This design was run with a modified .lib file in place of the original IHP SG13G2 PDK's. Gate delays, capacitances and power were changed (see the excerpt below), so these are not the results of the original IHP SG13G2. The PDK's .lef, .gds and wire RC files are unchanged.

==> config.mk <==
export PLATFORM = ihp-sg13g2
export DESIGN_NAME = onehot_encoder_pipe
export DESIGN_NICKNAME = d
export VERILOG_FILES = /design/src/rtl/onehot_encoder_pipe.sv
export SDC_FILE = /design/constraint.sdc
export NUM_CORES = 1
export LEC_CHECK = 0
export BUFFER_PORTS_ARGS = -buffer_cell sg13g2_buf_2
export CAP_MARGIN = 20
export CORE_AREA = 22 22 85 88
export CTS_CLUSTER_SIZE = 6
export DETAILED_ROUTE_END_ITERATION = 10
export DIE_AREA = 0 0 107 110
export LIB_FILES = /design/modified/sg13g2_stdcell_typ_1p20V_25C.lib
export PLACE_DENSITY_LB_ADDON = 0.3
export RECOVER_POWER = 50
export SKIP_LAST_GASP = 1
export SLEW_MARGIN = 20
export SYNTH_ARGS = -nofsm -noshare
export SYNTH_HDL_FRONTEND = slang
export SYNTH_SLANG_ARGS = --single-unit
==> constraint.sdc <==
create_clock -name clk -period 2 [get_ports clk]
set_clock_uncertainty 0.05 [all_clocks]
set_input_delay 0.6 -clock clk [delete_from_list [all_inputs] [get_ports clk]]
set_output_delay 0.6 -clock clk [all_outputs]
set_load 0.005 [all_outputs]
==> src/rtl/onehot_encoder_pipe.sv <==
// onehot_encoder_pipe: one-hot to binary encoder behind a single-entry valid/ready output register
module onehot_encoder_pipe #(
  parameter int N = 8,
  parameter int PRIORITY = 0,
  parameter int CNT_W = 8,
  localparam int W = $clog2(N)
) (
  input  logic             clk,
  input  logic             rst,
  input  logic             in_valid,
  output logic             in_ready,
  input  logic [N-1:0]     in_data,
  output logic             out_valid,
  input  logic             out_ready,
  output logic [W-1:0]     out_code,
  output logic             out_err,
  output logic [CNT_W-1:0] err_count,
  input  logic             clr_err
);
  logic [W-1:0] lo;
  logic         err;
  logic         take;
  assign in_ready = !out_valid || out_ready;
  assign take = in_valid && in_ready;
  // lowest set index; an error word reports code 0 in either mode
  always_comb begin
    lo = '0;
    for (int i = N - 1; i >= 0; i--) lo = in_data[i] ? W'(i) : lo;
    err = PRIORITY != 0 ? in_data == '0 : $countones(in_data) != 1;
  end
  // output register: load on accept, drain when consumed with nothing new arriving
  always_ff @(posedge clk or posedge rst)
    if (rst) begin
      out_valid <= 1'b0;
      out_code  <= '0;
      out_err   <= 1'b0;
    end else if (in_ready) begin
      out_valid <= in_valid;
      if (in_valid) begin
        out_code <= err ? '0 : lo;
        out_err  <= err;
      end
    end
  // saturating count of accepted invalid words; clear wins over increment
  always_ff @(posedge clk or posedge rst)
    if (rst) err_count <= '0;
    else if (clr_err) err_count <= '0;
    else if (take && err && err_count != '1) err_count <= err_count + 1'b1;
endmodule

==> ihp-sg13g2_excerpts/config.mk <==
# From ihp-sg13g2/config.mk (excerpt)
# The design's config.mk overrides what is set with ?=.
export DONT_USE_CELLS += \
sg13g2_lgcp_1 \
sg13g2_sighold \
sg13g2_slgcp_1 \
sg13g2_dfrbp_2
export IO_PLACER_V ?= Metal2
export IO_PLACER_H ?= Metal3
export MIN_ROUTING_LAYER    ?= Metal2
export MAX_ROUTING_LAYER    ?= Metal5
==> ihp-sg13g2_excerpts/tech.lef <==
# From ihp-sg13g2/lef/sg13g2_tech.lef (excerpt)
LAYER Metal1
  TYPE ROUTING ;
  DIRECTION HORIZONTAL ;
  PITCH 0.42 ;
  WIDTH 0.16 ;
END Metal1
LAYER Metal2
  TYPE ROUTING ;
  DIRECTION VERTICAL ;
  PITCH 0.48 ;
  WIDTH 0.20 ;
END Metal2
LAYER Metal3
  TYPE ROUTING ;
  DIRECTION HORIZONTAL ;
  PITCH 0.42 ;
  WIDTH 0.20 ;
END Metal3
LAYER Metal4
  TYPE ROUTING ;
  DIRECTION VERTICAL ;
  PITCH 0.48 ;
  WIDTH 0.20 ;
END Metal4
LAYER Metal5
  TYPE ROUTING ;
  DIRECTION HORIZONTAL ;
  PITCH 0.42 ;
  WIDTH 0.20 ;
END Metal5
# From ihp-sg13g2/lef/sg13g2_stdcell.lef (excerpt)
SITE CoreSite
  CLASS CORE ;
  SIZE 0.48 BY 3.78 ;
END CoreSite
==> ihp-sg13g2_excerpts/setRC.tcl <==
# From ihp-sg13g2/setRC.tcl (excerpt)
# Resistance in kohm and capacitance in pF, per um of wire. Final timing uses extracted values instead.
set_layer_rc -layer Metal2 -resistance 2.53519E-03 -capacitance 1.69121E-04
set_layer_rc -layer Metal3 -resistance 1.54329E-03 -capacitance 1.82832E-04
set_layer_rc -layer Metal4 -resistance 6.31424E-04 -capacitance 1.66454E-04
set_layer_rc -layer Metal5 -resistance 6.84051E-04 -capacitance 8.57431E-05
set_wire_rc -signal -resistance 2.07259E-03 -capacitance 1.73072E-04
set_wire_rc -clock -resistance 2.48603E-03 -capacitance 1.44812E-04
==> ihp-sg13g2_excerpts/modified/cells.lib <==
/* modified .lib (not the original values) */
/* An excerpt, not the whole library; the values are the modified ones that the flow read. Cells:
   for some kinds of gate, the type with the most total area after synthesis of run 1. It also
   covers part of the worst setup path after layout of run 1. Delay tables are given for some arcs
   of that path, cut to the rows and columns near its slews and loads. Of an arc's conditions, only
   those that set its delay on the path are kept. Further tables are examples, with their first few
   index points only. Other cells, attributes and tables are omitted. */
/* /design/modified/sg13g2_stdcell_typ_1p20V_25C.lib (modified) */
library (sg13g2_stdcell_typ_1p20V_25C) {
  delay_model : table_lookup;
  capacitive_load_unit (1,pf);
  leakage_power_unit : "1pW";
  time_unit : "1ns";
  voltage_unit : "1V";
  nom_voltage : 1.2;
  power_lut_template (POWER_7x7ds1) {
    variable_1 : input_transition_time;
    variable_2 : total_output_net_capacitance;
  }
  lu_table_template (TIMING_DELAY_7x7ds1) {
    variable_1 : input_net_transition;
    variable_2 : total_output_net_capacitance;
  }
  power_lut_template (passive_POWER_7x1ds1) {
    variable_1 : input_transition_time;
  }
  cell (sg13g2_a21oi_1) {
    area : 9.072;
    cell_leakage_power : 78.9891;
    pin (Y) {
      direction : "output";
      function : "!((A1*A2)+B1)";
      timing () {
        related_pin : "A1";
        timing_sense : negative_unate;
        timing_type : combinational;
        cell_rise (TIMING_DELAY_7x7ds1) {
          index_1 ("0.0966, 0.174, 0.3294");
          index_2 ("0.001, 0.0234");
          values ( \
            "0.101707, 0.295627", \
            "0.121431, 0.333833", \
            "0.145937, 0.401211" \
          );
        }
      }
      internal_power () {
        related_pin : "B1";
        rise_power (POWER_7x7ds1) {
          index_1 ("0.0186, 0.0966, 0.174");
          index_2 ("0.001, 0.0234");
          values ( \
            "0.00273393, 0.0032794", \
            "0.00266146, 0.00297601", \
            "0.0028492, 0.00288269" \
          );
        }
      }
    }
    pin (A1) {
      direction : "input";
      capacitance : 0.00289336;
    }
    pin (A2) {
      direction : "input";
      capacitance : 0.00292751;
    }
    pin (B1) {
      direction : "input";
      capacitance : 0.00276316;
    }
  }
  cell (sg13g2_and2_1) {
    area : 9.072;
    cell_leakage_power : 101.831;
    pin (X) {
      direction : "output";
      function : "(A*B)";
      timing () {
        related_pin : "B";
        timing_sense : positive_unate;
        timing_type : combinational;
        cell_rise (TIMING_DELAY_7x7ds1) {
          index_1 ("0.0186, 0.0966, 0.174");
          index_2 ("0.001, 0.0234, 0.039");
          values ( \
            "0.104171, 0.205369, 0.269447", \
            "0.14962, 0.251979, 0.316138", \
            "0.180604, 0.284724, 0.348968" \
          );
        }
      }
    }
    pin (A) {
      direction : "input";
      capacitance : 0.00294937;
    }
    pin (B) {
      direction : "input";
      capacitance : 0.0029419;
    }
  }
  cell (sg13g2_and3_1) {
    area : 12.7008;
    pin (X) {
      direction : "output";
      function : "(A*B*C)";
      timing () {
        related_pin : "A";
        timing_sense : positive_unate;
        timing_type : combinational;
        cell_rise (TIMING_DELAY_7x7ds1) {
          index_1 ("0.0966, 0.174, 0.3294");
          index_2 ("0.001, 0.0234, 0.039");
          values ( \
            "0.178899, 0.290792, 0.355841", \
            "0.212928, 0.327078, 0.392159", \
            "0.262327, 0.379882, 0.445085" \
          );
        }
      }
    }
    pin (A) {
      direction : "input";
      capacitance : 0.00294144;
    }
    pin (B) {
      direction : "input";
      capacitance : 0.00291672;
    }
    pin (C) {
      direction : "input";
      capacitance : 0.00292608;
    }
  }
  cell (sg13g2_buf_2) {
    area : 9.072;
    pin (X) {
      direction : "output";
      function : "A";
      timing () {
        related_pin : "A";
        timing_sense : positive_unate;
        timing_type : combinational;
        cell_rise (TIMING_DELAY_7x7ds1) {
          index_1 ("0.0186, 0.0966");
          index_2 ("0.001, 0.0468");
          values ( \
            "0.0577503, 0.129988", \
            "0.0963137, 0.169665" \
          );
        }
      }
    }
    pin (A) {
      direction : "input";
      capacitance : 0.00267165;
    }
  }
  cell (sg13g2_buf_4) {
    area : 14.5152;
    cell_leakage_power : 148.436;
    pin (X) {
      direction : "output";
      function : "A";
    }
    pin (A) {
      direction : "input";
      capacitance : 0.00377619;
    }
  }
  cell (sg13g2_dfrbpq_1) {
    area : 48.9888;
    cell_leakage_power : 204.206;
    pin (Q) {
      direction : "output";
      function : "IQ";
      timing () {
        related_pin : "CLK";
        timing_sense : non_unate;
        timing_type : rising_edge;
        cell_rise (TIMING_DELAY_7x7ds1) {
          index_1 ("0.0186, 0.0966, 0.174");
          index_2 ("0.001, 0.0234");
          values ( \
            "0.221963, 0.31461", \
            "0.275314, 0.368777", \
            "0.311764, 0.405055" \
          );
        }
      }
    }
    pin (CLK) {
      direction : "input";
      capacitance : 0.00240962;
      internal_power () {
        rise_power (passive_POWER_7x1ds1) {
          index_1 ("0.0186, 0.0966");
          values ( \
            "0.0159074, 0.0153511" \
          );
        }
      }
    }
    pin (D) {
      direction : "input";
      capacitance : 0.00123507;
    }
    pin (RESET_B) {
      direction : "input";
      capacitance : 0.00442539;
    }
    ff (IQ,IQN) {
      clear : "RESET_B'";
      clocked_on : "CLK";
      next_state : "D";
    }
  }
  cell (sg13g2_inv_1) {
    area : 5.4432;
    cell_leakage_power : 42.8422;
    pin (Y) {
      direction : "output";
      function : "!(A)";
      timing () {
        related_pin : "A";
        timing_sense : negative_unate;
        timing_type : combinational;
        cell_rise (TIMING_DELAY_7x7ds1) {
          index_1 ("0.0186, 0.0966");
          index_2 ("0.001, 0.0234");
          values ( \
            "0.0205647, 0.0848969", \
            "0.0398334, 0.127379" \
          );
        }
      }
    }
    pin (A) {
      direction : "input";
      capacitance : 0.0028101;
    }
  }
  cell (sg13g2_mux2_1) {
    area : 18.144;
    cell_leakage_power : 100.999;
    pin (X) {
      direction : "output";
      function : "(!S*A0)+(S*A1)";
      timing () {
        related_pin : "S";
        timing_sense : negative_unate;
        timing_type : combinational;
        when : "(A0 * !A1)";
        cell_fall (TIMING_DELAY_7x7ds1) {
          index_1 ("0.0186, 0.0966, 0.174, 0.3294");
          index_2 ("0.001, 0.0234, 0.039");
          values ( \
            "0.135835, 0.20059, 0.235995", \
            "0.168552, 0.233237, 0.268761", \
            "0.189401, 0.25397, 0.28964", \
            "0.219306, 0.283968, 0.31954" \
          );
        }
      }
    }
    pin (A0) {
      direction : "input";
      capacitance : 0.00280836;
    }
    pin (A1) {
      direction : "input";
      capacitance : 0.00291346;
    }
    pin (S) {
      direction : "input";
      capacitance : 0.00510081;
    }
  }
  cell (sg13g2_nand2b_2) {
    area : 14.5152;
    pin (Y) {
      direction : "output";
      function : "!(!A_N*B)";
      timing () {
        related_pin : "A_N";
        timing_sense : positive_unate;
        timing_type : combinational;
        cell_rise (TIMING_DELAY_7x7ds1) {
          index_1 ("0.0186, 0.0966");
          index_2 ("0.001, 0.0468, 0.078");
          values ( \
            "0.101851, 0.204345, 0.269653", \
            "0.160971, 0.264408, 0.32975" \
          );
        }
      }
    }
    pin (A_N) {
      direction : "input";
      capacitance : 0.00180374;
    }
    pin (B) {
      direction : "input";
      capacitance : 0.00460484;
    }
  }
  cell (sg13g2_nand3_1) {
    area : 9.072;
    cell_leakage_power : 51.439;
    pin (Y) {
      direction : "output";
      function : "!(A*B*C)";
      internal_power () {
        related_pin : "C";
        rise_power (POWER_7x7ds1) {
          index_1 ("0.0186, 0.0966, 0.174");
          index_2 ("0.001, 0.0234, 0.039");
          values ( \
            "0.00279404, 0.0028082, 0.00276114", \
            "0.00254182, 0.00268145, 0.00267456", \
            "0.00261296, 0.00261444, 0.0026522" \
          );
        }
      }
    }
    pin (A) {
      direction : "input";
      capacitance : 0.00236141;
    }
    pin (B) {
      direction : "input";
      capacitance : 0.00246778;
    }
    pin (C) {
      direction : "input";
      capacitance : 0.00244292;
    }
  }
  cell (sg13g2_nand4_1) {
    area : 10.8864;
    pin (Y) {
      direction : "output";
      function : "!(A*B*C*D)";
      timing () {
        related_pin : "D";
        timing_sense : negative_unate;
        timing_type : combinational;
        cell_fall (TIMING_DELAY_7x7ds1) {
          index_1 ("0.0186, 0.0966");
          index_2 ("0.001, 0.0234, 0.039");
          values ( \
            "0.124434, 0.391335, 0.575158", \
            "0.163191, 0.434978, 0.619343" \
          );
        }
      }
    }
    pin (A) {
      direction : "input";
      capacitance : 0.00235424;
    }
    pin (B) {
      direction : "input";
      capacitance : 0.00246848;
    }
    pin (C) {
      direction : "input";
      capacitance : 0.00248384;
    }
    pin (D) {
      direction : "input";
      capacitance : 0.00245946;
    }
  }
  cell (sg13g2_nor2_1) {
    area : 7.2576;
    cell_leakage_power : 35.6571;
    pin (Y) {
      direction : "output";
      function : "!(A+B)";
      timing () {
        related_pin : "A";
        timing_sense : negative_unate;
        timing_type : combinational;
        cell_rise (TIMING_DELAY_7x7ds1) {
          index_1 ("0.0186, 0.0966");
          index_2 ("0.001, 0.0234");
          values ( \
            "0.0625024, 0.257646", \
            "0.0977598, 0.30402" \
          );
        }
      }
    }
    pin (A) {
      direction : "input";
      capacitance : 0.00246295;
    }
    pin (B) {
      direction : "input";
      capacitance : 0.00236444;
    }
  }
  cell (sg13g2_o21ai_1) {
    area : 9.072;
    cell_leakage_power : 105.111;
    pin (Y) {
      direction : "output";
      function : "!((A1+A2)*B1)";
      timing () {
        related_pin : "A1";
        timing_sense : negative_unate;
        timing_type : combinational;
        cell_rise (TIMING_DELAY_7x7ds1) {
          index_1 ("0.0186, 0.0966");
          index_2 ("0.001, 0.0234, 0.039");
          values ( \
            "0.0601573, 0.201264, 0.297886", \
            "0.0858135, 0.230429, 0.327305" \
          );
        }
      }
    }
    pin (A1) {
      direction : "input";
      capacitance : 0.00323669;
    }
    pin (A2) {
      direction : "input";
      capacitance : 0.00320698;
    }
    pin (B1) {
      direction : "input";
      capacitance : 0.00308124;
    }
  }
  cell (sg13g2_or2_1) {
    area : 9.072;
    cell_leakage_power : 75.8307;
    pin (X) {
      direction : "output";
      function : "(A+B)";
      timing () {
        related_pin : "A";
        timing_sense : positive_unate;
        timing_type : combinational;
        cell_rise (TIMING_DELAY_7x7ds1) {
          index_1 ("0.0186, 0.0966");
          index_2 ("0.001, 0.0234");
          values ( \
            "0.059185, 0.128458", \
            "0.0982069, 0.168029" \
          );
        }
      }
    }
    pin (A) {
      direction : "input";
      capacitance : 0.00224656;
    }
    pin (B) {
      direction : "input";
      capacitance : 0.00209038;
    }
  }
  cell (sg13g2_xnor2_1) {
    area : 14.5152;
    cell_leakage_power : 130.494;
    pin (Y) {
      direction : "output";
      function : "!(A^B)";
      timing () {
        related_pin : "A";
        timing_sense : non_unate;
        timing_type : combinational;
        cell_rise (TIMING_DELAY_7x7ds1) {
          index_1 ("0.0186, 0.0966");
          index_2 ("0.001, 0.0234");
          values ( \
            "0.0505884, 0.173366", \
            "0.0762022, 0.203282" \
          );
        }
      }
    }
    pin (A) {
      direction : "input";
      capacitance : 0.00455365;
    }
    pin (B) {
      direction : "input";
      capacitance : 0.00412153;
    }
  }
}
# results with the modified .lib
Use of the excerpt's cells after synthesis of run 1 --
Cells by type:
- dfrbpq_1 | count 13, area 636.9 um^2
- nand3_1 | count 9, area 81.6 um^2
- a21oi_1 | count 8, area 72.6 um^2
- mux2_1 | count 4, area 72.6 um^2
- o21ai_1 | count 7, area 63.5 um^2
- and2_1 | count 6, area 54.4 um^2
- and3_1 | count 4, area 50.8 um^2
- inv_1 | count 8, area 43.5 um^2
- nand4_1 | count 4, area 43.5 um^2
- xnor2_1 | count 3, area 43.5 um^2
- nor2_1 | count 5, area 36.3 um^2
- or2_1 | count 2, area 18.1 um^2
- buf_4 | count 1, area 14.5 um^2
- nand2b_2 | count 1, area 14.5 um^2
- other types (15) | count 33, area 359.3 um^2
- all cells | count 108, area 1605.7 um^2

Slew, load and delay along the final worst setup path of run 1 --
Extracted parasitics: loads include the wires, and delays are computed at the effective capacitance, not at the whole load.
Start of the path: kind input-to-reg, input arrival 0.6000 ns
Arcs:
- buf_2 | arc A->X, edges rise->rise, input wire delay 0.0000 ns, input slew 0.0001 ns, load capacitance 0.0033 pF, cell delay 0.0522 ns
- nand2b_2 | arc A_N->Y, edges rise->rise, input wire delay 0.0000 ns, input slew 0.0188 ns, load capacitance 0.0083 pF, cell delay 0.1182 ns
- and2_1 | arc B->X, edges rise->rise, input wire delay 0.0001 ns, input slew 0.0512 ns, load capacitance 0.0162 pF, cell delay 0.1919 ns
- and3_1 | arc A->X, edges rise->rise, input wire delay 0.0002 ns, input slew 0.1121 ns, load capacitance 0.0078 pF, cell delay 0.2196 ns
- nand4_1 | arc D->Y, edges rise->fall, input wire delay 0.0001 ns, input slew 0.0736 ns, load capacitance 0.0107 pF, cell delay 0.2689 ns
- a21oi_1 | arc A1->Y, edges fall->rise, input wire delay 0.0001 ns, input slew 0.2495 ns, load capacitance 0.0059 pF, cell delay 0.1844 ns
- mux2_1 | arc S->X, edges rise->fall, input wire delay 0.0001 ns, input slew 0.1249 ns, load capacitance 0.0024 pF, cell delay 0.1801 ns
At the end point: arrival 1.8158 ns, data required time 1.9709 ns, slack 0.1551 ns

# results with the modified .lib
==> flow_summary.ini, run 1 <==
[clocking]
cts_max_path_buffers = 2
cts_root_buf = buf_2
clk_latency_ps = 170
cts_hold_repair.buffers = 0
postCtsSetupBuffers = 0
htree_levels = 1
cts_tree = built
post_cts_resized = 0
cts_num_sinks = 13
cts.reportedPaths.clkPinSlew_ps = 70
cts-buffers-inserted = 3

[sta]
timing.final.hold_violations = 0
finalSetupViolations = 0
fanout_violations = 0
grt_setup_unrepaired = false
tightest_slew_ps = 249.5
period_share = 0.9225
slew_viol_final = 0
slew_headroom = 0.9005
clock.fmax_ghz = 0.5420
fin_crit_ps = 1845

[synthesis]
synth_area_sq_um = 1606
syn_inst = 108
ys.warnings.count = 1
yosysTopAreaCell = dfrbpq_1
synth_top_area_share = 0.3966
synth.area.top_cells = dfrbpq_1 (40%), nand3_1 (5.1%), a21oi_1 (4.5%), mux2_1 (4.5%), o21ai_1 (4.0%)
ys_types = 29
synth_seq_area_share = 0.3966
synth_ff_type = dfrbpq_1
synth_fp_nets = 121
ys_ff_latch = 13
syn_avg_cell_area_sq_um = 14.87

[final_layout]
final_common_cell = buf_2
fin_area_sq_um = 1927
drive_above_1_share = 0.2313
nets = 161
diodes = 0
fill_cells = 265
final_cells = 147
final_cell_mix = buf_2 (25), buf_1 (16), dfrbpq_1 (13), nand3_1 (9)
synthToLayoutAreaGrowth_pct = 20.00
multiInputGateArea_sq_um = 903.6
ff_latch_area_sq_um = 636.9

[placed_design]
port_buffers = 26
dpl-instance-area_sq_um = 1901
hpwl_mm = 2.712
dpl.cell_count = 143
gp_congestion = 0.4661

[detailed_routing]
wl_metal4_um = 88
wire_per_inst_um = 21.54
wl_metal3_mm = 1.218
route.vias.total = 852
postRouteAntennaNets = 0
avgViaCountPerCell = 5.796
drtPass1Iterations = 4
wl_metal2_mm = 1.861
wl_mm = 3.167
post-route-drc-count = 0
drt_iter0_drc = 67

[min_path]
hold_path_end = out_code[2]
hp-start = out_code[2]
hold_path_depth = 2
hp-class = reg -> reg

[floorplan]
tap_cells = 0
initial_core_util = 0.3974
die_h_um = 110
core_area_sq_um = 4041
io_pins = 27
die_w_um = 107
rows = 17
fp.dieArea_sq_um = 11770

[global_routing]
grt_max_degree = 9
grt_pass1_vias = 843
antenna_found_initial = 0
grt_pass1_wl_mm = 5.155
overflow = 0
grt_usage = 0.03972

[critical_path]
critPathKind = in -> reg
worstPathRequired_ps = 1970
critPathArrivalTime_ps = 1820
r2r_cells = 6
regToRegEndpoint = err_count[6]
rrSetupSlack_ps = 230
rr_startpoint = err_count[0]
critPathLaunchType = primary input
path_max_fanout = 4
cp-end-kind = flop

[power]
powerDensity_nw_per_um2 = 373.9
peakVddDrop_uv = 4096
leakage_nw = 60.87

[outcome]
status = finished clean

[flow_run]
drv_cap = 0
==> how the worst max path moves through the flow <==
stage	start	to	cells after the start
after floorplan	out_ready	err_count[1]	7
after global placement	out_ready	err_count[4]	7
after detailed placement	out_ready	err_count[4]	7
after CTS	out_ready	err_count[3]	7
after global routing	out_ready	err_count[4]	7
final	out_ready	err_count[4]	7
==> synthesized netlist by cell type (2+ instances only) <==
library cell / count
nor2_1: 5
nand2_1: 8
nand2b_1: 2
dfrbpq_1: 13
mux2_1: 4
mux2_2: 2
nor2_2: 2
and3_1: 4
nand3_1: 9
or2_1: 2
xnor2_1: 3
a21o_1: 4
o21ai_1: 7
a21oi_1: 8
nor2b_1: 4
inv_1: 8
nand4_1: 4
and2_1: 6
nor3_1: 3
==> through the flow <==
| stage | hold WS, ps | setup WS, ps | TNS, ps | power, mW | utilization |
|---|---|---|---|---|---|
| after floorplan | 323.6 | 64.88 | 0 | 0.5776 | - |
| after global placement | 329.8 | -3.324 | -3.324 | 0.6165 | 0.4706 |
| after detailed placement | 336.2 | -13.97 | -17.76 | 0.6186 | 0.4706 |
| after CTS | 365.1 | 177.1 | 0 | 0.7254 | 0.4796 |
| after global routing | 390.8 | 40.01 | 0 | 0.7394 | 0.4769 |
| final | 355.2 | 155.1 | 0 | 0.7205 | 0.4769 |
==> kinds of logic after synthesis <==
kind of cell	Yosys count	synth area share
AO/OA/AOI/OAI	20	0.1254
XOR/XNOR	3	0.02712
buffers and inverters	10	0.04068
flip-flops	13	0.3966
multiplexers	6	0.07006
AND/OR/NAND/NOR	56	0.3401
==> routing by layer <==
layer | part of all wire | up-vias | global-route usage
Metal1 | - | 468 | -
Metal2 | 0.59 | 369 | 0.1156
Metal4 | 0.028 | 0 | 0
Metal5 | 0 | - | 0
Metal3 | 0.38 | 15 | 0.05064
==> cell type report <==
cell class	count	area share
Multi-Input combinational cell	85	0.4689
Sequential cell	13	0.3305
Timing Repair Buffer	37	0.1591
Inverter	8	0.02260
Clock buffer	4	0.01883
==> power by group <==
group	switching, mW	internal, mW
Sequential	0.00417	0.511
Combinational	0.0372	0.0544
Clock	0.0477	0.0663
Total	0.0891	0.631
==> worst max-delay path: stages <==
cell and delay [ps]:
buf_2 50, nand2b_2 120, and2_1 190, and3_1 220, nand4_1 270, a21oi_1 180, mux2_1 180
==> flip-flops by register name, indices dropped and copies added (netlist names) <==
| name | cells |
|---|---|
| err_count | 8 |
| out_code | 3 |
| out_err | 1 |
| out_valid | 1 |
Power figures use the tool's default switching activity.
==> run 2, diff against run 1 <==
--- a/config.mk
+++ b/config.mk
@@ -13,7 +13,7 @@
 export DIE_AREA = 0 0 107 110
 export LIB_FILES = /design/modified/sg13g2_stdcell_typ_1p20V_25C.lib
 export PLACE_DENSITY_LB_ADDON = 0.3
-export RECOVER_POWER = 50
+export RECOVER_POWER = 100
 export SKIP_LAST_GASP = 1
 export SLEW_MARGIN = 20
 export SYNTH_ARGS = -nofsm -noshare
# results with the modified .lib
==> flow_summary.ini, run 2 (synthesis gave the netlist of run 1 again) <==
[power]
leakage_nw = 60.85
powerDensity_nw_per_um2 = 376.4
peakVddDrop_uv = 6266
total_power_mw = 0.7178

[final_layout]
largest_register_ffs = 8
synthToLayoutAreaGrowth_pct = 18.76
final_cell_mix = buf_1 (25), buf_2 (16), dfrbpq_1 (13), nand3_1 (9)
fin_area_sq_um = 1907
top_regs = err_count x8, out_code x3
drive_above_1_share = 0.1633
diodes = 0
largest_register = err_count
final_util = 0.4719
nets = 161
final_common_cell = buf_1
fill_cells = 269
final_cells = 147

[placed_design]
port_buffers = 26
dpl.cell_count = 143
gp_congestion = 0.4661
hpwl_mm = 2.712
dpl-instance-area_sq_um = 1901

[critical_path]
crit_path_top_delay_cell = nand4_1
path_cells = buf_2 > nand2b_2 > and2_1 > and3_1 > nand4_1 > a21oi_1 > mux2_1
critPathKind = in -> reg
critPathArrivalTime_ps = 1820
critPathLaunchType = primary input
path_max_fanout = 4
cp-end-kind = flop
crit_family = simple AND/OR/NAND/NOR gates
worstPathRequired_ps = 1970
cpPeakStageDelay_ps = 270
crit_buf_inv = 1

[global_routing]
grt_max_degree = 9
antenna_found_initial = 0
grt_pass1_wl_mm = 5.155
grt_pass1_vias = 843
overflow = 0
grt_usage = 0.03972

[clocking]
cts_tree = built
cts.reportedPaths.clkPinSlew_ps = 70
post_cts_resized = 0
htree_levels = 1
postCtsSetupBuffers = 0
cts_num_sinks = 13
cts_hold_repair.buffers = 0
cts-buffers-inserted = 3
cts_root_buf = buf_2
clk_latency_ps = 170
cts_max_path_buffers = 2

[sta]
clock.fmax_ghz = 0.5419
fin_crit_ps = 1845
slew_viol_final = 0
finalSetupViolations = 0
whs_ps = 355.2
timing.final.hold_violations = 0
slew_headroom = 0.8992
grt_setup_unrepaired = false
tightest_slew_ps = 252.8
period_share = 0.9227
fanout_violations = 0

[detailed_routing]
wire_per_inst_um = 21.56
drtPass1Iterations = 4
wl_metal4_um = 68
post-route-drc-count = 0
wl_metal3_mm = 1.227
route.vias.total = 850
avgViaCountPerCell = 5.782
postRouteAntennaNets = 0
wl_metal2_mm = 1.873
wl_mm = 3.169
drt_iter0_drc = 64

[outcome]
status = finished clean

[floorplan]
fp.dieArea_sq_um = 11770
die_w_um = 107
io_pins = 27
die_h_um = 110
initial_core_util = 0.3974
tap_cells = 0
core_area_sq_um = 4041
rows = 17

[min_path]
hp-class = reg -> reg

[flow_run]
drv_cap = 0
run 2: per-stage QoR:
step	TNS, ps	setup WS (ps)
6_report	0	154.7
5_1_grt	0	21.10
4_1_cts	0	177.1
3_5_place_dp	-17.76	-13.97
3_3_place_gp	-3.324	-3.324
2_1_floorplan	0	64.88
run 2: worst min-delay path, stage by stage, from the launching register on:
cell and delay (ps):
dfrbpq_1 270, nand2_1 60, o21ai_1 40
run 2: area by class of cell:
cell class | count | area [sq um] | area share
clock buffers | 4 | 36.29 | 0.01903
inverters | 8 | 43.55 | 0.02284
multi-input cells | 85 | 899.9 | 0.4719
flip-flops and latches | 13 | 636.9 | 0.3340
repair buffers | 37 | 290.3 | 0.1522
run 2: power by group:
group          switching (mW)  total [mW]  internal, mW
clock network          0.0478       0.114        0.0663
logic                  0.0367      0.0888        0.0522
registers             0.00412       0.515         0.511
total                  0.0886       0.718         0.629
run 2: worst paths after layout:
check / startpoint / to / slack, ps / cells after the start
worst max-delay path: out_ready / err_count[4] / 150 / 7
worst min-delay path: out_code[2] / out_code[2] / 360 / 2
worst max register to register: err_count[0] / err_count[6] / 210 / 6
worst min register to register: out_code[2] / out_code[2] / 360 / 2
max in group asynchronous: rst / err_count[0] / 880 / 3
min in group asynchronous: rst / out_err / 760 / 2
run 2: metal layers:
layer	vias to the layer above	track usage	part of all wire
Metal5	-	0	0
Metal4	0	0	0.021
Metal3	12	0.05064	0.39
Metal2	370	0.1156	0.59
Metal1	468	-	-
==> run 3, diff against run 2 <==
--- a/config.mk
+++ b/config.mk
@@ -7,10 +7,12 @@
 export LEC_CHECK = 0
 export BUFFER_PORTS_ARGS = -buffer_cell sg13g2_buf_2
 export CAP_MARGIN = 20
-export CORE_AREA = 22 22 85 88
+export CELL_PAD_IN_SITES_DETAIL_PLACEMENT = 1
+export CELL_PAD_IN_SITES_GLOBAL_PLACEMENT = 2
+export CORE_AREA = 20 20 91 94
 export CTS_CLUSTER_SIZE = 6
 export DETAILED_ROUTE_END_ITERATION = 10
-export DIE_AREA = 0 0 107 110
+export DIE_AREA = 0 0 111 114
 export LIB_FILES = /design/modified/sg13g2_stdcell_typ_1p20V_25C.lib
 export PLACE_DENSITY_LB_ADDON = 0.3
 export RECOVER_POWER = 100
# results with the modified .lib
==> flow_summary.ini, run 3 (synthesis gave the netlist of run 1 again) <==
[clocking]
htree_levels = 1
cts_hold_repair.buffers = 0
cts_tree = built
cts_root_buf = buf_4
cts.reportedPaths.clkPinSlew_ps = 50
clk_latency_ps = 180
cts_num_sinks = 13
cts_max_path_buffers = 2
cts-buffers-inserted = 3

[detailed_routing]
drt_iter0_drc = 63
avgViaCountPerCell = 6.027
wire_per_inst_um = 24.00
postRouteAntennaNets = 0
post-route-drc-count = 0
route.vias.total = 904
wl_mm = 3.600
drtPass1Iterations = 4

[placed_design]
gp_congestion = 0.5137
port_buffers = 26
hpwl_mm = 2.965
dpl.cell_count = 145

[critical_path]
cpPeakStageDelay_ps = 270
critPathKind = in -> reg
cp-end-kind = flop
worstPathRequired_ps = 1970
path_cells = buf_2 > nand2b_2 > and2_2 > and3_1 > nand4_1 > a21oi_1 > mux2_1
critPathLaunchType = primary input
path_max_fanout = 4
crit_path_top_delay_cell = nand4_1
critPathArrivalTime_ps = 1840

[sta]
whs_ps = 350.7
clock.fmax_ghz = 0.5341
timing.final.hold_violations = 0
fanout_violations = 0
fin_crit_ps = 1872
fin_setup_tns_ps = 0
tightest_slew_ps = 276.8
period_share = 0.9362
grt_setup_unrepaired = false
slew_viol_final = 0
slew_headroom = 0.8896
finalSetupViolations = 0

[floorplan]
tap_cells = 0
rows = 18
fp.dieArea_sq_um = 12650
die_w_um = 111
core_area_sq_um = 4801
io_pins = 27
initial_core_util = 0.3345
die_h_um = 114

[power]
p_sw_mw = 0.09675
leakage_nw = 76.12
p_int_mw = 0.6761
powerDensity_nw_per_um2 = 398.1
peakVddDrop_uv = 1639
sw_frac_of_total = 0.1252
clkPwrFrac = 0.212
total_power_mw = 0.7729
pwr-share-seq = 0.671
pwr-share-comb = 0.118

[global_routing]
grt_pass1_vias = 939
grt_pass1_wl_mm = 5.911
grt_usage = 0.04171
antenna_found_initial = 0
overflow = 0
grt_max_degree = 9

[final_layout]
largest_register_ffs = 8
top_regs = err_count x8, out_code x3
fill_cells = 357
final_cells = 150
largest_register = err_count
final_common_cell = buf_1
final_cell_mix = buf_1 (27), buf_2 (14), dfrbpq_1 (13), nand3_1 (9)
diodes = 0
synthToLayoutAreaGrowth_pct = 20.90
drive_above_1_share = 0.1733
nets = 164

[min_path]
hp-class = reg -> reg

[flow_run]
drv_cap = 0

[outcome]
status = finished clean
## run 3: worst max-delay path: cells and delay by family
family | cells | cell delay, ps
mux | 1 | 190
compound gates | 1 | 220
simple gates | 4 | 790
buf+inv | 1 | 50
## run 3: timing repair
action                     4_1_cts  5_1_grt
setup buffers                    0        1
resized for setup                0        3
setup endpoints to repair        0        6
## run 3: path summary, 6_finish.rpt
| check | cells past startpoint | endpoint | startpoint | slack [ps] |
|---|---|---|---|---|
| max | 7 | err_count[4] | out_ready | 130 |
| min reg2reg | 2 | out_code[1] | out_code[1] | 350 |
| min | 2 | out_code[1] | out_code[1] | 350 |
| max reg2reg | 6 | err_count[6] | err_count[0] | 130 |
| min in group asynchronous | 2 | err_count[0] | rst | 730 |
| max in group asynchronous | 3 | err_count[7] | rst | 850 |
## run 3: final cells by class
type | instances | area (sq um) | area share
multi-input cells | 85 | 894.5 | 0.4607
repair buffers | 40 | 313.9 | 0.1617
clock buffers | 4 | 52.62 | 0.02710
inverters | 8 | 43.55 | 0.02243
flip-flops and latches | 13 | 636.9 | 0.3280
## run 3: through the flow
| stage | instance area, sq um | util | setup slack, ps |
|---|---|---|---|
| final | 1941 | 0.4044 | 127.7 |
| after global routing | 1941 | 0.4044 | 2.511 |
| after floorplan | 1606 | - | 64.88 |
| after global placement | 1914 | 0.3987 | -22.06 |
| after detailed placement | 1914 | 0.3987 | -105.4 |
| after CTS | 1967 | 0.4097 | 79.02 |
## run 3: power by group through the flow
stage	Sequential (mW)	Combinational, mW	Clock, mW
after global placement	0.525	0.0934	0
after detailed placement	0.526	0.0946	0
after floorplan	0.525	0.0530	0
final	0.518	0.0909	0.164
after global routing	0.519	0.101	0.175
after CTS	0.518	0.0951	0.166
## run 3: per-layer routing
layer	vias up	global-route usage	wire, um
Metal5	-	0	0
Metal4	0	0	15
Metal3	6	0.05877	1519
Metal2	425	0.1167	2065
Metal1	473	-	-
